File: src/rtl/size_count_pkg.sv
// Shared FSM encodings and a constant log2 helper for the payload-length tracker.
// No logic, no latency, no flow control.
package size_count_pkg;

   typedef logic [1:0] state_t;

   localparam state_t ST_IDLE  = 2'd0;
   localparam state_t ST_ARMED = 2'd1;
   localparam state_t ST_COUNT = 2'd2;

   function automatic int clog2(input int value);
      int result;
      result = 0;
      while ((1 << result) < value) result++;
      return result;
   endfunction

endpackage

File: src/rtl/size_count_multi_if.sv
// Size-queue, beat and error signals between header parser, tracker and checksum unit.
// master drives sizes/beats/clears; slave (the tracker) returns status and pulses.
interface size_count_multi_if #(
   parameter int SIZE_W     = 32,
   parameter int BEAT_BYTES = 4,
   parameter int DEPTH      = 4
);
   localparam int LB_W   = size_count_pkg::clog2(BEAT_BYTES) + 1;
   localparam int PEND_W = size_count_pkg::clog2(DEPTH) + 1;

   logic              size_valid;
   logic [SIZE_W-1:0] size;
   logic              size_ready;
   logic              data_start;
   logic              data_valid;
   logic              last_beat;
   logic [LB_W-1:0]   last_bytes;
   logic              checksum_valid;
   logic              busy;
   logic [PEND_W-1:0] pending;
   logic              err_clear;
   logic              err_overflow;
   logic              err_start;

   modport master (
      output size_valid, size, data_start, data_valid, err_clear,
      input  size_ready, last_beat, last_bytes, checksum_valid, busy, pending,
             err_overflow, err_start
   );

   modport slave (
      input  size_valid, size, data_start, data_valid, err_clear,
      output size_ready, last_beat, last_bytes, checksum_valid, busy, pending,
             err_overflow, err_start
   );
endinterface

File: src/rtl/sync_fifo.sv
// Show-ahead synchronous FIFO; pushes when full and pops when empty are ignored.
// Head data is combinational from the read pointer; occupancy updates one cycle after push/pop.
module sync_fifo import size_count_pkg::*; #(
   parameter int W     = 32,
   parameter int DEPTH = 4
) (
   input  logic                     clock,
   input  logic                     rst_n,
   input  logic                     push,
   input  logic [W-1:0]             push_data,
   input  logic                     pop,
   output logic [W-1:0]             head_data,
   output logic                     full,
   output logic                     empty,
   output logic [clog2(DEPTH):0]    count
);
   localparam int AW = clog2(DEPTH);

   logic [W-1:0]  mem [DEPTH];
   logic [AW-1:0] rd_ptr;
   logic [AW-1:0] wr_ptr;
   logic          push_ok;
   logic          pop_ok;

   assign full      = (count == (AW+1)'(DEPTH));
   assign empty     = (count == '0);
   assign push_ok   = push && !full;
   assign pop_ok    = pop && !empty;
   assign head_data = mem[rd_ptr];

   always_ff @(posedge clock) begin
      if (push_ok) mem[wr_ptr] <= push_data;
   end

   // Pointers wrap naturally since DEPTH is a power of two.
   always_ff @(posedge clock) begin
      if (!rst_n) begin
         rd_ptr <= '0;
         wr_ptr <= '0;
         count  <= '0;
      end else begin
         if (push_ok) wr_ptr <= wr_ptr + AW'(1);
         if (pop_ok)  rd_ptr <= rd_ptr + AW'(1);
         count <= count + (AW+1)'(push_ok) - (AW+1)'(pop_ok);
      end
   end
endmodule

File: src/rtl/size_count_multi.sv
// Queues payload sizes, counts qualified beats per payload, pulses checksum_valid one cycle after the final beat.
// size_ready drops when the queue is full; overflowing sizes and misplaced starts set sticky error flags.
module size_count_multi import size_count_pkg::*; #(
   parameter int SIZE_W     = 32,
   parameter int BEAT_BYTES = 4,
   parameter int DEPTH      = 4
) (
   input logic               clock,
   input logic               rst_n,
   size_count_multi_if.slave bus
);
   localparam int LOG_BB = clog2(BEAT_BYTES);
   localparam int LB_W   = LOG_BB + 1;
   localparam int PEND_W = clog2(DEPTH) + 1;
   localparam int CNT_W  = SIZE_W + 1;

   state_t            state_q, state_d;
   logic [CNT_W-1:0]  cnt_q;
   logic [LB_W-1:0]   lb_q;
   logic              cv_q, err_ovf_q, err_start_q;

   logic              fifo_full, fifo_empty;
   logic [PEND_W-1:0] fifo_count;
   logic [SIZE_W-1:0] head;
   logic              push_ok, pop, last_beat, busy;
   logic [CNT_W-1:0]  beats;
   logic [SIZE_W-1:0] rem;
   logic [LB_W-1:0]   lb_calc;

   assign push_ok = bus.size_valid && !fifo_full;

   sync_fifo #(.W(SIZE_W), .DEPTH(DEPTH)) u_fifo (
      .clock     (clock),
      .rst_n     (rst_n),
      .push      (bus.size_valid),
      .push_data (bus.size),
      .pop       (pop),
      .head_data (head),
      .full      (fifo_full),
      .empty     (fifo_empty),
      .count     (fifo_count)
   );

   // One extra bit keeps the round-up from wrapping at the maximum size.
   assign beats   = ({1'b0, head} + CNT_W'(BEAT_BYTES - 1)) >> LOG_BB;
   assign rem     = head & SIZE_W'(BEAT_BYTES - 1);
   assign lb_calc = (rem == '0) ? LB_W'(BEAT_BYTES) : LB_W'(rem);

   always_ff @(posedge clock) begin
      if (!rst_n) state_q <= ST_IDLE;
      else        state_q <= state_d;
   end

   always_comb begin
      state_d = state_q;
      case (state_q)
         ST_IDLE:  if (push_ok) state_d = ST_ARMED;
         ST_ARMED: if (pop) begin
            if (beats == '0)
               state_d = (fifo_count > PEND_W'(1) || push_ok) ? ST_ARMED : ST_IDLE;
            else
               state_d = ST_COUNT;
         end
         ST_COUNT: if (last_beat)
            state_d = (fifo_count != '0 || push_ok) ? ST_ARMED : ST_IDLE;
         default:  state_d = ST_IDLE;
      endcase
   end

   always_comb begin
      pop       = 1'b0;
      busy      = 1'b0;
      last_beat = 1'b0;
      case (state_q)
         ST_ARMED: pop = bus.data_start && !fifo_empty;
         ST_COUNT: begin
            busy      = 1'b1;
            last_beat = bus.data_valid && (cnt_q == CNT_W'(1));
         end
         default: ;
      endcase
   end

   always_ff @(posedge clock) begin
      if (!rst_n) begin
         cnt_q       <= '0;
         lb_q        <= LB_W'(BEAT_BYTES);
         cv_q        <= 1'b0;
         err_ovf_q   <= 1'b0;
         err_start_q <= 1'b0;
      end else begin
         if (pop && beats != '0)         cnt_q <= beats;
         else if (busy && bus.data_valid) cnt_q <= cnt_q - CNT_W'(1);
         if (pop) lb_q <= lb_calc;
         cv_q <= (pop && beats == '0) || last_beat;
         // Clear wins over a same-cycle error.
         if (bus.err_clear)                    err_ovf_q <= 1'b0;
         else if (bus.size_valid && fifo_full) err_ovf_q <= 1'b1;
         if (bus.err_clear)                                err_start_q <= 1'b0;
         else if (bus.data_start && state_q != ST_ARMED)   err_start_q <= 1'b1;
      end
   end

   assign bus.size_ready     = !fifo_full;
   assign bus.last_beat      = last_beat;
   assign bus.last_bytes     = lb_q;
   assign bus.checksum_valid = cv_q;
   assign bus.busy           = busy;
   assign bus.pending        = fifo_count;
   assign bus.err_overflow   = err_ovf_q;
   assign bus.err_start      = err_start_q;
endmodule

File: src/flat_wrapper.sv
// flat-port wrapper written by rule: the top's interface ports become plain ports
module size_count_multi_flat import size_count_pkg::*;
#(
   parameter int SIZE_W     = 32,
   parameter int BEAT_BYTES = 4,
   parameter int DEPTH      = 4
)
  (clock, rst_n, bus_size_valid, bus_size, bus_data_start, bus_data_valid, bus_err_clear, bus_size_ready, bus_last_beat, bus_last_bytes, bus_checksum_valid, bus_busy, bus_pending, bus_err_overflow, bus_err_start);
  size_count_multi_if #(.SIZE_W(SIZE_W), .BEAT_BYTES(BEAT_BYTES), .DEPTH(DEPTH)) bus_i ();
  input logic clock;
  input logic rst_n;
  input wire logic [$bits(bus_i.size_valid)-1:0] bus_size_valid;
  input wire logic [$bits(bus_i.size)-1:0] bus_size;
  input wire logic [$bits(bus_i.data_start)-1:0] bus_data_start;
  input wire logic [$bits(bus_i.data_valid)-1:0] bus_data_valid;
  input wire logic [$bits(bus_i.err_clear)-1:0] bus_err_clear;
  output wire logic [$bits(bus_i.size_ready)-1:0] bus_size_ready;
  output wire logic [$bits(bus_i.last_beat)-1:0] bus_last_beat;
  output wire logic [$bits(bus_i.last_bytes)-1:0] bus_last_bytes;
  output wire logic [$bits(bus_i.checksum_valid)-1:0] bus_checksum_valid;
  output wire logic [$bits(bus_i.busy)-1:0] bus_busy;
  output wire logic [$bits(bus_i.pending)-1:0] bus_pending;
  output wire logic [$bits(bus_i.err_overflow)-1:0] bus_err_overflow;
  output wire logic [$bits(bus_i.err_start)-1:0] bus_err_start;
  assign bus_i.size_valid = bus_size_valid;
  assign bus_i.size = bus_size;
  assign bus_i.data_start = bus_data_start;
  assign bus_i.data_valid = bus_data_valid;
  assign bus_i.err_clear = bus_err_clear;
  assign bus_size_ready = bus_i.size_ready;
  assign bus_last_beat = bus_i.last_beat;
  assign bus_last_bytes = bus_i.last_bytes;
  assign bus_checksum_valid = bus_i.checksum_valid;
  assign bus_busy = bus_i.busy;
  assign bus_pending = bus_i.pending;
  assign bus_err_overflow = bus_i.err_overflow;
  assign bus_err_start = bus_i.err_start;
  size_count_multi #(.SIZE_W(SIZE_W), .BEAT_BYTES(BEAT_BYTES), .DEPTH(DEPTH)) u_core (.clock(clock), .rst_n(rst_n), .bus(bus_i));
endmodule
File: config.mk
export PLATFORM = asap7
export DESIGN_NAME = size_count_multi_flat
export DESIGN_NICKNAME = d
export VERILOG_FILES = /design/src/rtl/size_count_pkg.sv /design/src/rtl/size_count_multi_if.sv /design/src/rtl/sync_fifo.sv /design/src/rtl/size_count_multi.sv /design/src/flat_wrapper.sv
export SDC_FILE = /design/constraint.sdc
export NUM_CORES = 1
export LEC_CHECK = 0
export BUFFER_PORTS_ARGS = -buffer_cell BUFx2_ASAP7_75t_R
export CORE_ASPECT_RATIO = 1.2
export CORE_MARGIN = 1
export CORE_UTILIZATION = 60
export CORNER = TC
export DETAILED_ROUTE_END_ITERATION = 7
export PLACE_DENSITY = 0.8
export SYNTH_ARGS = -nofsm -noshare
export SYNTH_HDL_FRONTEND = slang
export SYNTH_HIERARCHICAL = 1
export SYNTH_MINIMUM_KEEP_SIZE = 0
export SYNTH_SLANG_ARGS = --single-unit
File: constraint.sdc
# times in ps, capacitances in fF
create_clock -name clock -period 1280 [get_ports clock]
set_input_delay 64 -clock clock [delete_from_list [all_inputs] [get_ports clock]]
set_output_delay 64 -clock clock [all_outputs]
set_load 2 [all_outputs]
# Yosys cells after proc, flatten, opt, wreduce, memory -nomap -nowiden
# Memories as Yosys holds them, arrays and structs flattened. A register that Yosys moved wholly into a read port is not among the register bits.
# Cells that the tools add are included.
dict set report word_totals {
  output_inout_bits 12
  mem_count 1
  inputBits 38
  wordCells 68
  regBits 48
  ram_bits 128
}
dict set report classes {
  addsub 6
  magnitude_cmp 1
  n_mux 17
  n_eq_ne 8
  reduce_logical 24
  bitwise 1
}
# memory depth width rd rd_clocked_by_memory_dff write_ports line
set memory_table {}
lappend memory_table {u_core.u_fifo.mem 4 32 1 1 1 sync_fifo.sv:19} ;# logic [W-1:0] mem [DEPTH];
# cell n
set ops {}
lappend ops {{31-bit 2-to-1 mux} 2}
lappend ops {{32-bit by 2-bit adder with 33-bit output, second input constant} 1}
lappend ops {{33-bit by 1-bit == test with 1-bit output, second input constant} 1}
lappend ops {{33-bit zero test} 1}
lappend ops {{33-bit nonzero test} 1}
lappend ops {{33-bit by 1-bit subtractor with 33-bit output, second input constant} 1}
lappend ops {{32-bit zero test} 1}
lappend ops {{2-bit 2-to-1 mux} 6}
lappend ops {{1-bit logical AND} 9}
lappend ops {{2-bit by 1-bit inequality test with 1-bit output, second input constant} 4}
lappend ops {{1-bit 2-to-1 mux} 7}
lappend ops {{2-bit case mux with 3 select lines} 1}
lappend ops {{2-bit by 1-bit adder with 2-bit output, second input constant} 2}
lappend ops {{2-bit OR reduction} 2}
lappend ops {{3-bit by 1-bit adder with 3-bit output} 1}
lappend ops {{3-bit == test, second input constant} 1}
lappend ops {{3-bit by 1-bit greater-than comparator with 1-bit output, second input constant} 1}
lappend ops {{3-bit zero test} 1}
lappend ops {{1-bit logical OR} 3}
lappend ops {{3-bit 2-to-1 mux} 1}
lappend ops {{3-bit AND reduction} 1}
lappend ops {{3-bit nonzero test} 1}
lappend ops {{3-bit by 1-bit subtractor with 3-bit output} 1}
lappend ops {{2-bit by 1-bit == test with 1-bit output, second input constant} 1}
lappend ops {{other kinds (5)} 6}

# Longest topological paths before layout
# Gate-level depths: netlist of the first run.
dict set report depth {
  word_depth 8
  mapped_depth 18
  mapped_depth_nobuf 12
}

# By module
# The synthesis of the first run kept the hierarchy.
# mod area_each_um2 n_inst cells_each seq_area_each_um2
set modules_own_cells {}
lappend modules_own_cells {sync_fifo 92.641 1 749 39.949}
lappend modules_own_cells {size_count_multi 48.960 1 387 11.956}

# Worst setup path before layout of the first run
# No wires, ideal clock.
dict set report synth_timing {
  kind {register to register}
  start {register (tool-made name)}
  end {register u_core.cnt_q[26]}
  path_stages_with_launch 19
  path_buffers 6
  setup_ps 18.4
  arrival_ps 538.9
  required_ps 1261.6
  period_less_slack_ps 557.3
  path_slack_ps 722.7
  path_cell_list {DFFHQNx1 > BUFx2 > BUFx2 > NAND2x1 > OA211x2 > AO21x1 > OA211x2 > BUFx6f > AND4x1 > BUFx6f > AND3x1 > OR5x1 > OR5x1 > NOR3x1 > AO21x1 > BUFx6f > BUFx6f > AO21x1 > AO22x2}
}
# element line
set synth_rtl {}
lappend synth_rtl {{end signal, assigned} size_count_multi.sv:92} ;# if (pop && beats != '0) cnt_q <= beats;
lappend synth_rtl {{end signal, assigned} size_count_multi.sv:93} ;# else if (busy && bus.data_valid) cnt_q <= cnt_q - CNT_W'(1);
lappend synth_rtl {{end, declared} size_count_multi.sv:18} ;# logic [CNT_W-1:0] cnt_q;

==> metrics.cfg, run 1 <==
[yosys]
synth_fp_nets=1175
synth_cells=1136
yosys.area_share.simple_pct=25.81
synth_comb_area_leader=simple AND/OR/NAND/NOR gates
synth-compound-area-share_pct=21.89
ys_ff_latch=178
synth_xor_area_share_pct=6.044
syn_avg_cell_area_um2=0.1246
synthAdderAreaFrac_pct=0.1442
synth_top_area_share_pct=36.66
ys_types=40
yosysWarnings=34
synth_area_um2=141.6
synth_area_leader_cell=DFFHQNx1
yosysSeqAreaShare_pct=36.66
synth_area_leaders=DFFHQNx1 37%, AO21x1 8.4%, AND3x1 7.2%, NOR2x1 5.4%, NAND2x1 4.9%

[global_route]
grt_pass1_wl_um=4117
grt_use_m3_pct=21.12
overflow=0
first_global_vias=8618
grt_util_m4_pct=2.212
grt_util_all_layers_pct=10.30
grt_start_max_net_pins=68
top_usage_layer=M2
grtUsagem2_pct=23.85

[worst_setup_path]
cp_cell_sequence=BUFx6f > NAND2x1 > OA21x2 > AO21x1 > OA211x2 > AND3x1 > AND4x1 > XNOR2x1 > AND5x2 > AND5x2 > AO21x1 > BUFx3 > OR2x2 > OA211x2
critPathArrivalTime_ps=899
crit_slowest_cell=DFFHQNx3
slowest_delay_ps=146
endpoint_kind=flop
worstSetupPathType=flop to flop
cp.required_ps=1352
critical-path-top-delay-family=simple AND/OR/NAND/NOR gates
start_kind=flop
critPathMaxFanout=67
critPathBufInv=2
reg2regPathDepth=14
cp.depth=14

[detailed_routing]
drt_iter0_markers=285
vias=9668
drt-pass1-iter-count=4
routed_wirelength_um=2599
remaining_drc_errors=0
vias_per_cell=7.437
wl_per_cell_um=1.999
route.antenna.remaining_nets=0

[layout]
final.fill_count=1228
drive_gt1_share_pct=30.61
nets=1202
diodes=0
area_growth_pct=5.869
stdcell_count=1300

[worst_hold_path]
worstHoldPathCells=2
hold_class=input pin to flop

[status]
status=complete, no violations

[clock_tree]
cts-htree-levels=4
hold_buffers=5
path_clk_slew_ps=17
tritoncts.num_buffers=17
cts_resized=0
clk_latency_ps=87
cts_tree=done
clk_path_buf_depth=2
cts_setup_buffers=0
ctsRootBufferMaster=BUFx4
numClockSinks=178

[timing]
fmax_mhz=1209
timing.final.crit_share_pct=64.63
tightest_slew_ps=252.0
fin_worst_skew_ps=5.970
slew_headroom_pct=21.26
fin_setup_tns_ps=0
period_needed_ps=827.2
timing_hold_violations_final=0
rsz0062_at_grt=no
maxSlewViolCount=0
final-setup-viol-count=0
finalWorstSetupSlack_ps=452.8

[die]
row_count=62
core-area_um2=234.1
initial_utilization_pct=60.48
pin_count=50
fp.dieH_um=18.83
die_w_um=16.02
die-area_um2=301.7

[placed_design]
place.gp.congestion=0.5709
numPortBuffers=49
place_ws_ps=464.5
place_inst=1240
place_hpwl_um=1695

[pwr]
cellLeakagePower_nw=129.5
power.density_nw_per_um2=5307
ir_drop_mv=1.813

[job]
maxCapViolCount=0

## power breakdown
group | leakage, nW | switching, mW | total [mW] | internal [mW]
Sequential | 40.4 | 0.0431 | 0.324 | 0.281
Clock | 8.86 | 0.0643 | 0.155 | 0.0908
Combinational | 80.2 | 0.143 | 0.316 | 0.173
## layer usage
metal  routed length [um]  vias to the layer above
M5                     70                        0
M3                   1316                      513
M2                   1004                     5192
M6                      0                        0
M4                    208                       61
M7                      0                        -
M1                      -                     3902
## stage by stage
step / total power, mW / cell area [um2] / util [%] / hold WS [ps]
5_1_grt: 0.8178 / 149.9 / 64.03 / 0.5917
2_1_floorplan: 0.6199 / 141.6 / - / 63.64
4_1_cts: 0.7931 / 148.2 / 63.31 / 0.1523
3_3_place_gp: 0.6395 / 141.6 / 60.49 / 64.91
6_report: 0.7956 / 149.9 / 64.03 / 5.268
3_5_place_dp: 0.6416 / 141.6 / 60.49 / 64.95
## final timing paths
kind / slack, ps / to / startpoint
max: 453 / u_core/cnt_q[3]$_SDFFE_PN0P_ / flop
min: 5 / u_core/u_fifo/mem[3][3]$_DFFE_PP_ / bus_size[3]
min reg2reg: 65 / flop / u_core/u_fifo/rd_ptr[0]$_SDFFE_PN0P_
max reg2reg: 453 / u_core/cnt_q[3]$_SDFFE_PN0P_ / flop
## cell type report
class                      count  area (um2)  share of cell area, %
inverter                     124       5.438                  3.628
multi-input combinational    757       76.31                  50.90
tap                          124       3.616                  2.412
clock inverter                 5      0.7582                 0.5057
timing repair buffer          85       6.371                  4.250
sequential                   178       51.93                  34.64
clock buffer                  27       5.482                  3.657
## registers in the layout (all words and copies together) (netlist names), 2 cells and up, named ones only
name / cells
u_core/u_fifo/mem: 128
u_core/bus.last_bytes: 3
u_core/u_fifo/rd_ptr: 2
u_core/u_fifo/wr_ptr: 2
u_core/cnt_q: 33
u_core/u_fifo/count: 3
u_core/state_q: 2
## cells in the mapped netlist
master      n
NAND2x2     3
INVx2       1
AND5x2      2
BUFx3      15
AND2x2     31
AO21x2     44
OR5x1       3
XNOR2x1     2
INVx1     123
OR2x2       6
NOR2x1     88
AND3x1    117
OR3x1       9
NAND3x1     5
BUFx2      37
XOR2x1      2
AND5x1     11
OA211x2    55
OAI21x1     4
NAND2x1    80
AOI211x1    2
XOR2x2     19
AO22x2      4
OAI22x1     1
OR4x1       3
AO21x1    136
OA21x2     47
AOI21x1     8
AO32x1      3
AOI22x1     2
XNOR2x2    30
AND4x1     36
FAx1        1
NOR3x1      1
AO22x1      1
BUFx6f     20
AO221x1     1
BUFx12f     3
BUFx4f      2
DFFHQNx1  178
## kinds of logic (layout without fill, tap and decap cells)
logic type	after synthesis	count (layout)
AOI/OAI and AO/OA	308	308
xor gates and xnor gates	53	53
adders and majority gates	1	1
buffers and inverters	201	241
and+or+nand+nor	395	395
DFF	178	178
## layout by cell type, fill, tap and decap left out, types with 2 or more instances in the layout
cell and n:
DFFHQNx1 177, AO21x1 136, INVx1 123, AND3x1 117
NOR2x1 88, NAND2x1 80, BUFx2 78, OA211x2 55
OA21x2 47, AO21x2 44, AND4x1 36, AND2x2 31
XNOR2x2 30, BUFx10 20, XOR2x2 19, AND5x1 11
OR3x1 9, AOI21x1 8, BUFx3 7, OR2x2 6
NAND3x1 5, AO22x2 4, OAI21x1 4, BUFx4f 3
OR5x1 3, OR4x1 3, AO32x1 3, NAND2x2 3
INVx6 2, BUFx24 2, XOR2x1 2, AOI22x1 2
XNOR2x1 2, AND5x2 2, AOI211x1 2
No activity file was read; power rests on OpenSTA's default activity.
==> run 2, diff against run 1 <==
clock period = 821 ps   (was 1280 ps; I/O delays follow)
==> run 2 against run 1 <==
Sequential cell count unchanged. Sequential power up 56%. Critical path depth unchanged. Clock power up 44%. Utilization up 1.2 points. Final cell count up 3.2%. Non-clock buffer count up 42. Clock-buffer cell count down 5. Register-to-register slack worse by 340 ps. Combinational power up 57%. Critical path type unchanged. Highest routed layer unchanged.
==> metrics.cfg, run 2 (same netlist as run 1, synthesis figures left out) <==
[status]
status=complete, no violations  ; unchanged

[worst_setup_path]
critPathArrivalTime_ps=775  ; was 899 ps
cp_cell_sequence=BUFx10 > NAND2x1 > OA211x2 > AO21x1 > AND4x1 > AND4x1 > AND4x1 > AND5x1 > OR4x1 > NOR3x1 > AO21x1 > BUFx6f > OA211x2 > AOI211x1  ; was BUFx6f > NAND2x1 > OA21x2 > AO21x1 > OA211x2 > AND3x1 > AND4x1 > XNOR2x1 > AND5x2 > AND5x2 > AO21x1 > BUFx3 > OR2x2 > OA211x2
slowest_delay_ps=97  ; was 146 ps
timing.rr.end=u_core/cnt_q[5]$_SDFFE_PN0P_  ; was u_core/cnt_q[3]$_SDFFE_PN0P_
cp.required_ps=887  ; was 1352 ps
crit_slowest_cell=DFFHQNx3  ; unchanged
reg2regPathDepth=14  ; unchanged
crit_top_cell=AND4x1
r2r_slack_ps=112  ; was 453 ps
worstSetupPathType=flop to flop  ; unchanged
start_kind=flop  ; unchanged
critPathMaxFanout=61  ; was 67
endpoint_kind=flop  ; unchanged
cp-endpoint=u_core/cnt_q[5]$_SDFFE_PN0P_  ; was u_core/cnt_q[3]$_SDFFE_PN0P_

[die]
die_w_um=16.02  ; unchanged
die-area_um2=301.7  ; unchanged
row_count=62  ; unchanged
pin_count=50  ; unchanged
core-area_um2=234.1  ; unchanged
fp.dieH_um=18.83  ; unchanged
initial_utilization_pct=60.48  ; unchanged

[timing]
tightest_slew_ps=241.7  ; was 252.0 ps
rsz0062_at_grt=no  ; unchanged
timing_hold_violations_final=0  ; unchanged
final-setup-viol-count=0  ; unchanged
fin_hold_ws_ps=6.947  ; was 5.268 ps
fin_worst_skew_ps=5.671  ; was 5.970 ps
maxSlewViolCount=0  ; unchanged
fmax_mhz=1411  ; was 1209 MHz
finalWorstSetupSlack_ps=112.1  ; was 452.8 ps
timing.final.crit_share_pct=86.34  ; was 64.63%
slew_headroom_pct=24.48  ; was 21.26%
period_needed_ps=708.9  ; was 827.2 ps
fin_setup_tns_ps=0  ; unchanged

[clock_tree]
clk_latency_ps=86  ; was 87 ps
tritoncts.num_buffers=17  ; unchanged
numClockSinks=178  ; unchanged
cts_resized=0  ; unchanged
path_clk_slew_ps=17  ; about the same
clk_path_buf_depth=2  ; unchanged
ctsRootBufferMaster=BUFx4  ; unchanged
cts-htree-levels=4  ; unchanged
cts_tree=done  ; unchanged

[pwr]
ir_drop_mv=2.699  ; was 1.813 mV
power.density_nw_per_um2=8021  ; was 5307 nW/um2
cellLeakagePower_nw=132.3  ; was 129.5 nW

[global_route]
first_global_vias=8947  ; was 8618
grt_pass1_wl_um=4247  ; was 4117 um
grt_util_all_layers_pct=10.66  ; was 10.30%
overflow=0  ; unchanged
grt_start_max_net_pins=65  ; was 68

[layout]
largestRegisters=u_core/u_fifo/mem: 128 flops, u_core/cnt_q: 33 flops  ; unchanged
stdcell_count=1342  ; was 1300
layout_commonest_cell=DFFHQNx1  ; unchanged
diodes=0  ; unchanged
multi_input_area_um2=76.31  ; unchanged
drive_gt1_share_pct=33.00  ; was 30.61%
layout_common_cells=177 x DFFHQNx1, 136 x AO21x1, 123 x INVx1  ; unchanged
nets=1244  ; was 1202
regArea_um2=51.93  ; unchanged
largest_reg_flops=128  ; unchanged
fin_util_pct=65.27  ; was 64.03%
area_growth_pct=7.918  ; was 5.869%
final.fill_count=1208  ; was 1228
regMostFlops=u_core/u_fifo/mem  ; unchanged

[detailed_routing]
drt_iter0_markers=217  ; was 285
dr_wl_m3_um=1363  ; was 1316 um
drt-m2-wl_um=1021  ; was 1004 um
vias=9822  ; was 9668
drt-pass1-iter-count=4  ; unchanged
m4WireLength_um=215  ; was 208 um
routed_wirelength_um=2660  ; was 2599 um
vias_per_cell=7.319  ; was 7.437
remaining_drc_errors=0  ; unchanged
wl_per_cell_um=1.982  ; was 1.999 um
route.antenna.remaining_nets=0  ; unchanged

[worst_hold_path]
min_from=bus_size_valid  ; was bus_size[3]
worstHoldPathCells=3  ; was 2
hold_class=input pin to flop  ; unchanged

[job]
maxCapViolCount=0  ; unchanged

[placed_design]
place_inst=1241  ; was 1240
place_hpwl_um=1702  ; was 1695 um
place_ws_ps=136.5  ; was 464.5 ps
place.gp.congestion=0.5666  ; was 0.5709
numPortBuffers=49  ; unchanged

run 2: changes by cell type in the layout (fill, tap and decap cells not counted):
cell,change
BUFx10,-1
BUFx3,-1
BUFx6f,+1
INVx5,+5
BUFx24,-1
CKINVDCx5p33,+2
CKINVDCx6p67,-1
BUFx4f,-1
BUFx2,+40
INVx6,-1
run 2: layout make-up:
type                            instances  share of cell area, %
Clock buffer                           22                  2.910
Clock inverter                         10                 0.9446
Inverter                              124                  3.559
Multi-Input combinational cell        757                  49.94
Sequential cell                       178                  33.99
Tap cell                              124                  2.366
Timing Repair Buffer                  127                  6.297
run 2: repair_timing:
item	CTS	global route
setup buffers	0	0
hold buffers	68	1
hold endpoints to repair	131	1
run 2: routing by layer:
metal,share of wire [%],global-route usage [%]
M7,0,0
M6,0,0
M5,2.3,2.796
M4,8.1,2.019
M3,51,22.57
M2,38,24.25
run 2: power by group:
group	internal, mW	leakage, nW	total (mW)	switching, mW
Combinational	0.272	84.0	0.496	0.223
Clock	0.119	7.92	0.223	0.104
Sequential	0.438	40.4	0.507	0.0688
run 2: how the worst min path moves through the flow:
| stage | end | slack, ps |
|---|---|---|
| after global routing | u_core/u_fifo/wr_ptr[0]$_SDFFE_PN0P_ | 2 |
| after global placement | u_core/u_fifo/mem[2][19]$_DFFE_PP_ | 65 |
| after detailed placement | u_core/u_fifo/mem[2][27]$_DFFE_PP_ | 65 |
| after floorplan | flop | 43 |
| final | u_core/u_fifo/wr_ptr[0]$_SDFFE_PN0P_ | 7 |
| after CTS | u_core/bus.err_start$_SDFFE_PP0P_ | 1 |
run 2: per-stage QoR:
step | total power, mW | cell area (um2)
finish | 1.226 | 152.8
global route | 1.261 | 152.8
CTS | 1.224 | 152.7
detailed placement | 1.001 | 141.9
global placement | 0.9977 | 141.9
floorplan | 0.9663 | 141.6
run 2: worst max-delay path, delay by kind of cell (launching register included):
kind / cells / cell delay [ps]
AND/OR/NAND/NOR: 7 / 266
AO/OA/AOI/OAI: 5 / 185
flip-flops: 1 / 97
buffers and inverters: 2 / 92
==> run 3, diff against run 2 <==
SYNTH_HIERARCHICAL = default   (was 1)
SYNTH_MINIMUM_KEEP_SIZE = default   (was 0)
==> run 3 against run 2 <==
Setup slack got worse by 19 ps. Highest routed layer unchanged. Clock power rose by 13%. Routed wire length fell by 7.1%. Synthesized area rose by 0.32%. Critical path type unchanged. Sequential share of layout area fell by 0.66 points. Non-clock buffer count did not move.
==> metrics.cfg, run 3 <==
[status]
status=complete, no violations  ; unchanged

[worst_setup_path]
crit_slowest_cell=DFFHQNx2  ; was DFFHQNx3
critPathArrivalTime_ps=800  ; was 775 ps
critical-path-top-delay-family=simple AND/OR/NAND/NOR gates  ; unchanged
slowest_delay_ps=117  ; was 97 ps
worstSetupPathType=flop to flop  ; unchanged
critPathMaxFanout=34  ; was 61
cp.required_ps=893  ; was 887 ps
cp_cell_sequence=BUFx6f > AND2x2 > AO211x2 > AOI22x1 > AND4x1 > BUFx3 > NAND3x1 > OA22x2 > OR4x1 > OR4x1 > OAI21x1 > BUFx6f > OR2x2 > OA211x2  ; was BUFx10 > NAND2x1 > OA211x2 > AO21x1 > AND4x1 > AND4x1 > AND4x1 > AND5x1 > OR4x1 > NOR3x1 > AO21x1 > BUFx6f > OA211x2 > AOI211x1
critPathBufInv=3  ; was 2
cp.depth=14  ; unchanged
reg2regPathDepth=14  ; unchanged
start_kind=flop  ; unchanged
endpoint_kind=flop  ; unchanged

[timing]
fmax_mhz=1374  ; was 1411 MHz
maxSlewViolCount=0  ; unchanged
timing.final.crit_share_pct=88.64  ; was 86.34%
rsz0062_at_grt=no  ; unchanged
slew_headroom_pct=15.97  ; was 24.48%
fin_worst_skew_ps=6.628  ; was 5.671 ps
fin_setup_tns_ps=0  ; unchanged
period_needed_ps=727.7  ; was 708.9 ps
tightest_slew_ps=268.9  ; was 241.7 ps
final-setup-viol-count=0  ; unchanged
timing_hold_violations_final=0  ; unchanged

[layout]
largest_reg_flops=128  ; unchanged
regMostFlops=u_core.u_fifo.mem  ; was u_core/u_fifo/mem
drive_gt1_share_pct=35.92  ; was 33.00%
fin_area_um2=155.8  ; was 152.8 um2
layout_common_cells=177 x DFFHQNx1, 144 x AO21x1, 142 x NOR2x1  ; was 177 x DFFHQNx1, 136 x AO21x1, 123 x INVx1
nets=1198  ; was 1244
area_growth_pct=9.679  ; was 7.918%
diodes=0  ; unchanged
layout_commonest_cell=DFFHQNx1  ; unchanged
largestRegisters=u_core.u_fifo.mem: 128 flops, u_core.cnt_q: 33 flops  ; was u_core/u_fifo/mem: 128 flops, u_core/cnt_q: 33 flops
stdcell_count=1296  ; was 1342

[pwr]
ir_drop_mv=3.368  ; was 2.699 mV
power.density_nw_per_um2=8205  ; was 8021 nW/um2
cellLeakagePower_nw=134.8  ; was 132.3 nW

[clock_tree]
hold_buffers=66  ; was 68
cts_setup_buffers=0  ; unchanged
clk_path_buf_depth=2  ; unchanged
path_clk_slew_ps=18  ; was 17 ps
ctsRootBufferMaster=BUFx4  ; unchanged
cts_resized=0  ; unchanged
numClockSinks=178  ; unchanged
cts_tree=done  ; unchanged
tritoncts.num_buffers=17  ; unchanged
cts-htree-levels=4  ; unchanged
clk_latency_ps=88  ; was 86 ps

[placed_design]
place_hpwl_um=1675  ; was 1702 um
place.gp.congestion=0.5759  ; was 0.5666
place_area_um2=144.1  ; was 141.9 um2
numPortBuffers=49  ; unchanged
place_inst=1196  ; was 1241

[yosys]
synth_area_um2=142.1  ; was 141.6 um2
synth_area_leaders=DFFHQNx1 37%, AO21x1 8.9%, NOR2x1 8.7%, AO211x2 4.9%, AND2x2 4.5%  ; was DFFHQNx1 37%, AO21x1 8.4%, AND3x1 7.2%, NOR2x1 5.4%, NAND2x1 4.9%
yosysSeqAreaShare_pct=36.54  ; was 36.66%
yosysWarnings=1  ; was 34
ys_types=43  ; was 40
synth_top_cells_by_count=178 x DFFHQNx1, 144 x AO21x1, 142 x NOR2x1, 73 x AND2x2, 63 x NAND2x1  ; was 178 x DFFHQNx1, 136 x AO21x1, 123 x INVx1, 117 x AND3x1, 88 x NOR2x1
syn_avg_cell_area_um2=0.1314  ; was 0.1246 um2
async_flop_share_pct=0  ; unchanged
synth.most_common_cell=DFFHQNx1  ; unchanged
synth_flop_cell=DFFHQNx1  ; unchanged
synth_fp_nets=1120  ; was 1175
synth_area_leader_cell=DFFHQNx1  ; unchanged
ys_ff_latch=178  ; unchanged
synth_cells=1081  ; was 1136
synth_top_area_share_pct=36.54  ; was 36.66%

[global_route]
grt_start_max_net_pins=65  ; unchanged
overflow=0  ; unchanged
first_global_vias=8749  ; was 8947
grt_util_all_layers_pct=10.09  ; was 10.66%
grt_pass1_wl_um=4110  ; was 4247 um

[die]
die_w_um=16.05  ; was 16.02 um
pin_count=50  ; unchanged
die-area_um2=302.5  ; was 301.7 um2
initial_utilization_pct=60.67  ; was 60.48%
row_count=62  ; unchanged
fp.dieH_um=18.86  ; was 18.83 um
core-area_um2=234.1  ; unchanged

[worst_hold_path]
worstHoldPathCells=4  ; was 3
hold_class=input pin to flop  ; unchanged

[detailed_routing]
m4WireLength_um=170  ; was 215 um
vias_per_cell=7.253  ; was 7.319
maxUsedRoutingLayer=M5  ; unchanged
drt-m2-wl_um=1017  ; was 1021 um
route.antenna.remaining_nets=0  ; unchanged
drt-pass1-iter-count=3  ; was 4
dr_wl_m3_um=1230  ; was 1363 um
wl_per_cell_um=1.907  ; was 1.982 um
vias=9400  ; was 9822
remaining_drc_errors=0  ; unchanged
drt_iter0_markers=208  ; was 217
routed_wirelength_um=2472  ; was 2660 um

[job]
maxCapViolCount=0  ; unchanged

## run 3: cell types whose count changed after synthesis, moves of 9 or more
cell     delta
AND2x2     +42
AND3x1     -63
AO211x2    +30
AO21x2     -44
BUFx2      +12
BUFx6f     -14
INVx1      -67
NAND2x1    -17
NOR2x1     +54
OA21x2      -9
OR2x2      +19
XOR2x2     -11
## run 3: area by class of cell
type,count,area (um2)
clock buffers,24,5.468
clock inverters,8,1.268
fillers,1171,78.32
inverters,58,2.654
multi-input cells,777,81.30
flip-flops and latches,178,51.92
well taps,124,3.616
repair buffers,127,9.579
## run 3: per-layer routing
metal / vias to the layer above / track usage, %
M7: - / 0
M6: 0 / 0
M5: 0 / 2.611
M4: 51 / 2.533
M3: 371 / 20.48
M2: 5088 / 23.44
M1: 3890 / -
## run 3: where the power goes
| group | internal (mW) | switching, mW |
|---|---|---|
| registers | 0.445 | 0.0828 |
| logic | 0.270 | 0.229 |
| clock network | 0.147 | 0.104 |
| total | 0.863 | 0.416 |
## run 3: metrics by stage
step | utilization, % | hold WS, ps | total power, mW | setup slack (ps)
after global placement | 61.55 | 62.85 | 1.023 | 109.1
final | 66.55 | 11.00 | 1.278 | 93.31
after detailed placement | 61.55 | 63.26 | 1.027 | 100.9
after CTS | 66.48 | 1.213 | 1.279 | 102.1
after global routing | 66.55 | 4.951 | 1.318 | 68.81
after floorplan | - | 49.25 | 0.9807 | 268.8
## run 3: cell families (layout without fill, tap and decap cells)
kind of cell | count (synthesis) | in the layout | synth area share (%)
AND/OR/NAND/NOR | 436 | 436 | 28.23
AO/OA/AOI/OAI | 305 | 305 | 24.86
flip-flops | 178 | 178 | 36.54
buffers and inverters | 126 | 217 | 6.230
XOR/XNOR | 35 | 35 | 4.003
adder cells (fa/ha/maj) | 1 | 1 | 0.1437
## run 3: tightest hold or removal path: stages
cell and delay [ps]:
BUFx2 13, BUFx2 16, INVx1 7, OA211x2 34
## run 3: final timing paths
| path | from | endpoint | slack (ps) |
|---|---|---|---|
| worst min register to register | u_core.u_fifo.rd_ptr[1]$_SDFFE_PN0P_ | flop | 67 |
| worst max register to register | flop | u_core.cnt_q[26]$_SDFFE_PN0P_ | 93 |
| worst min-delay path | bus_err_clear | u_core.bus.err_start$_SDFFE_PP0P_ | 11 |
| worst max-delay path | flop | u_core.cnt_q[26]$_SDFFE_PN0P_ | 93 |
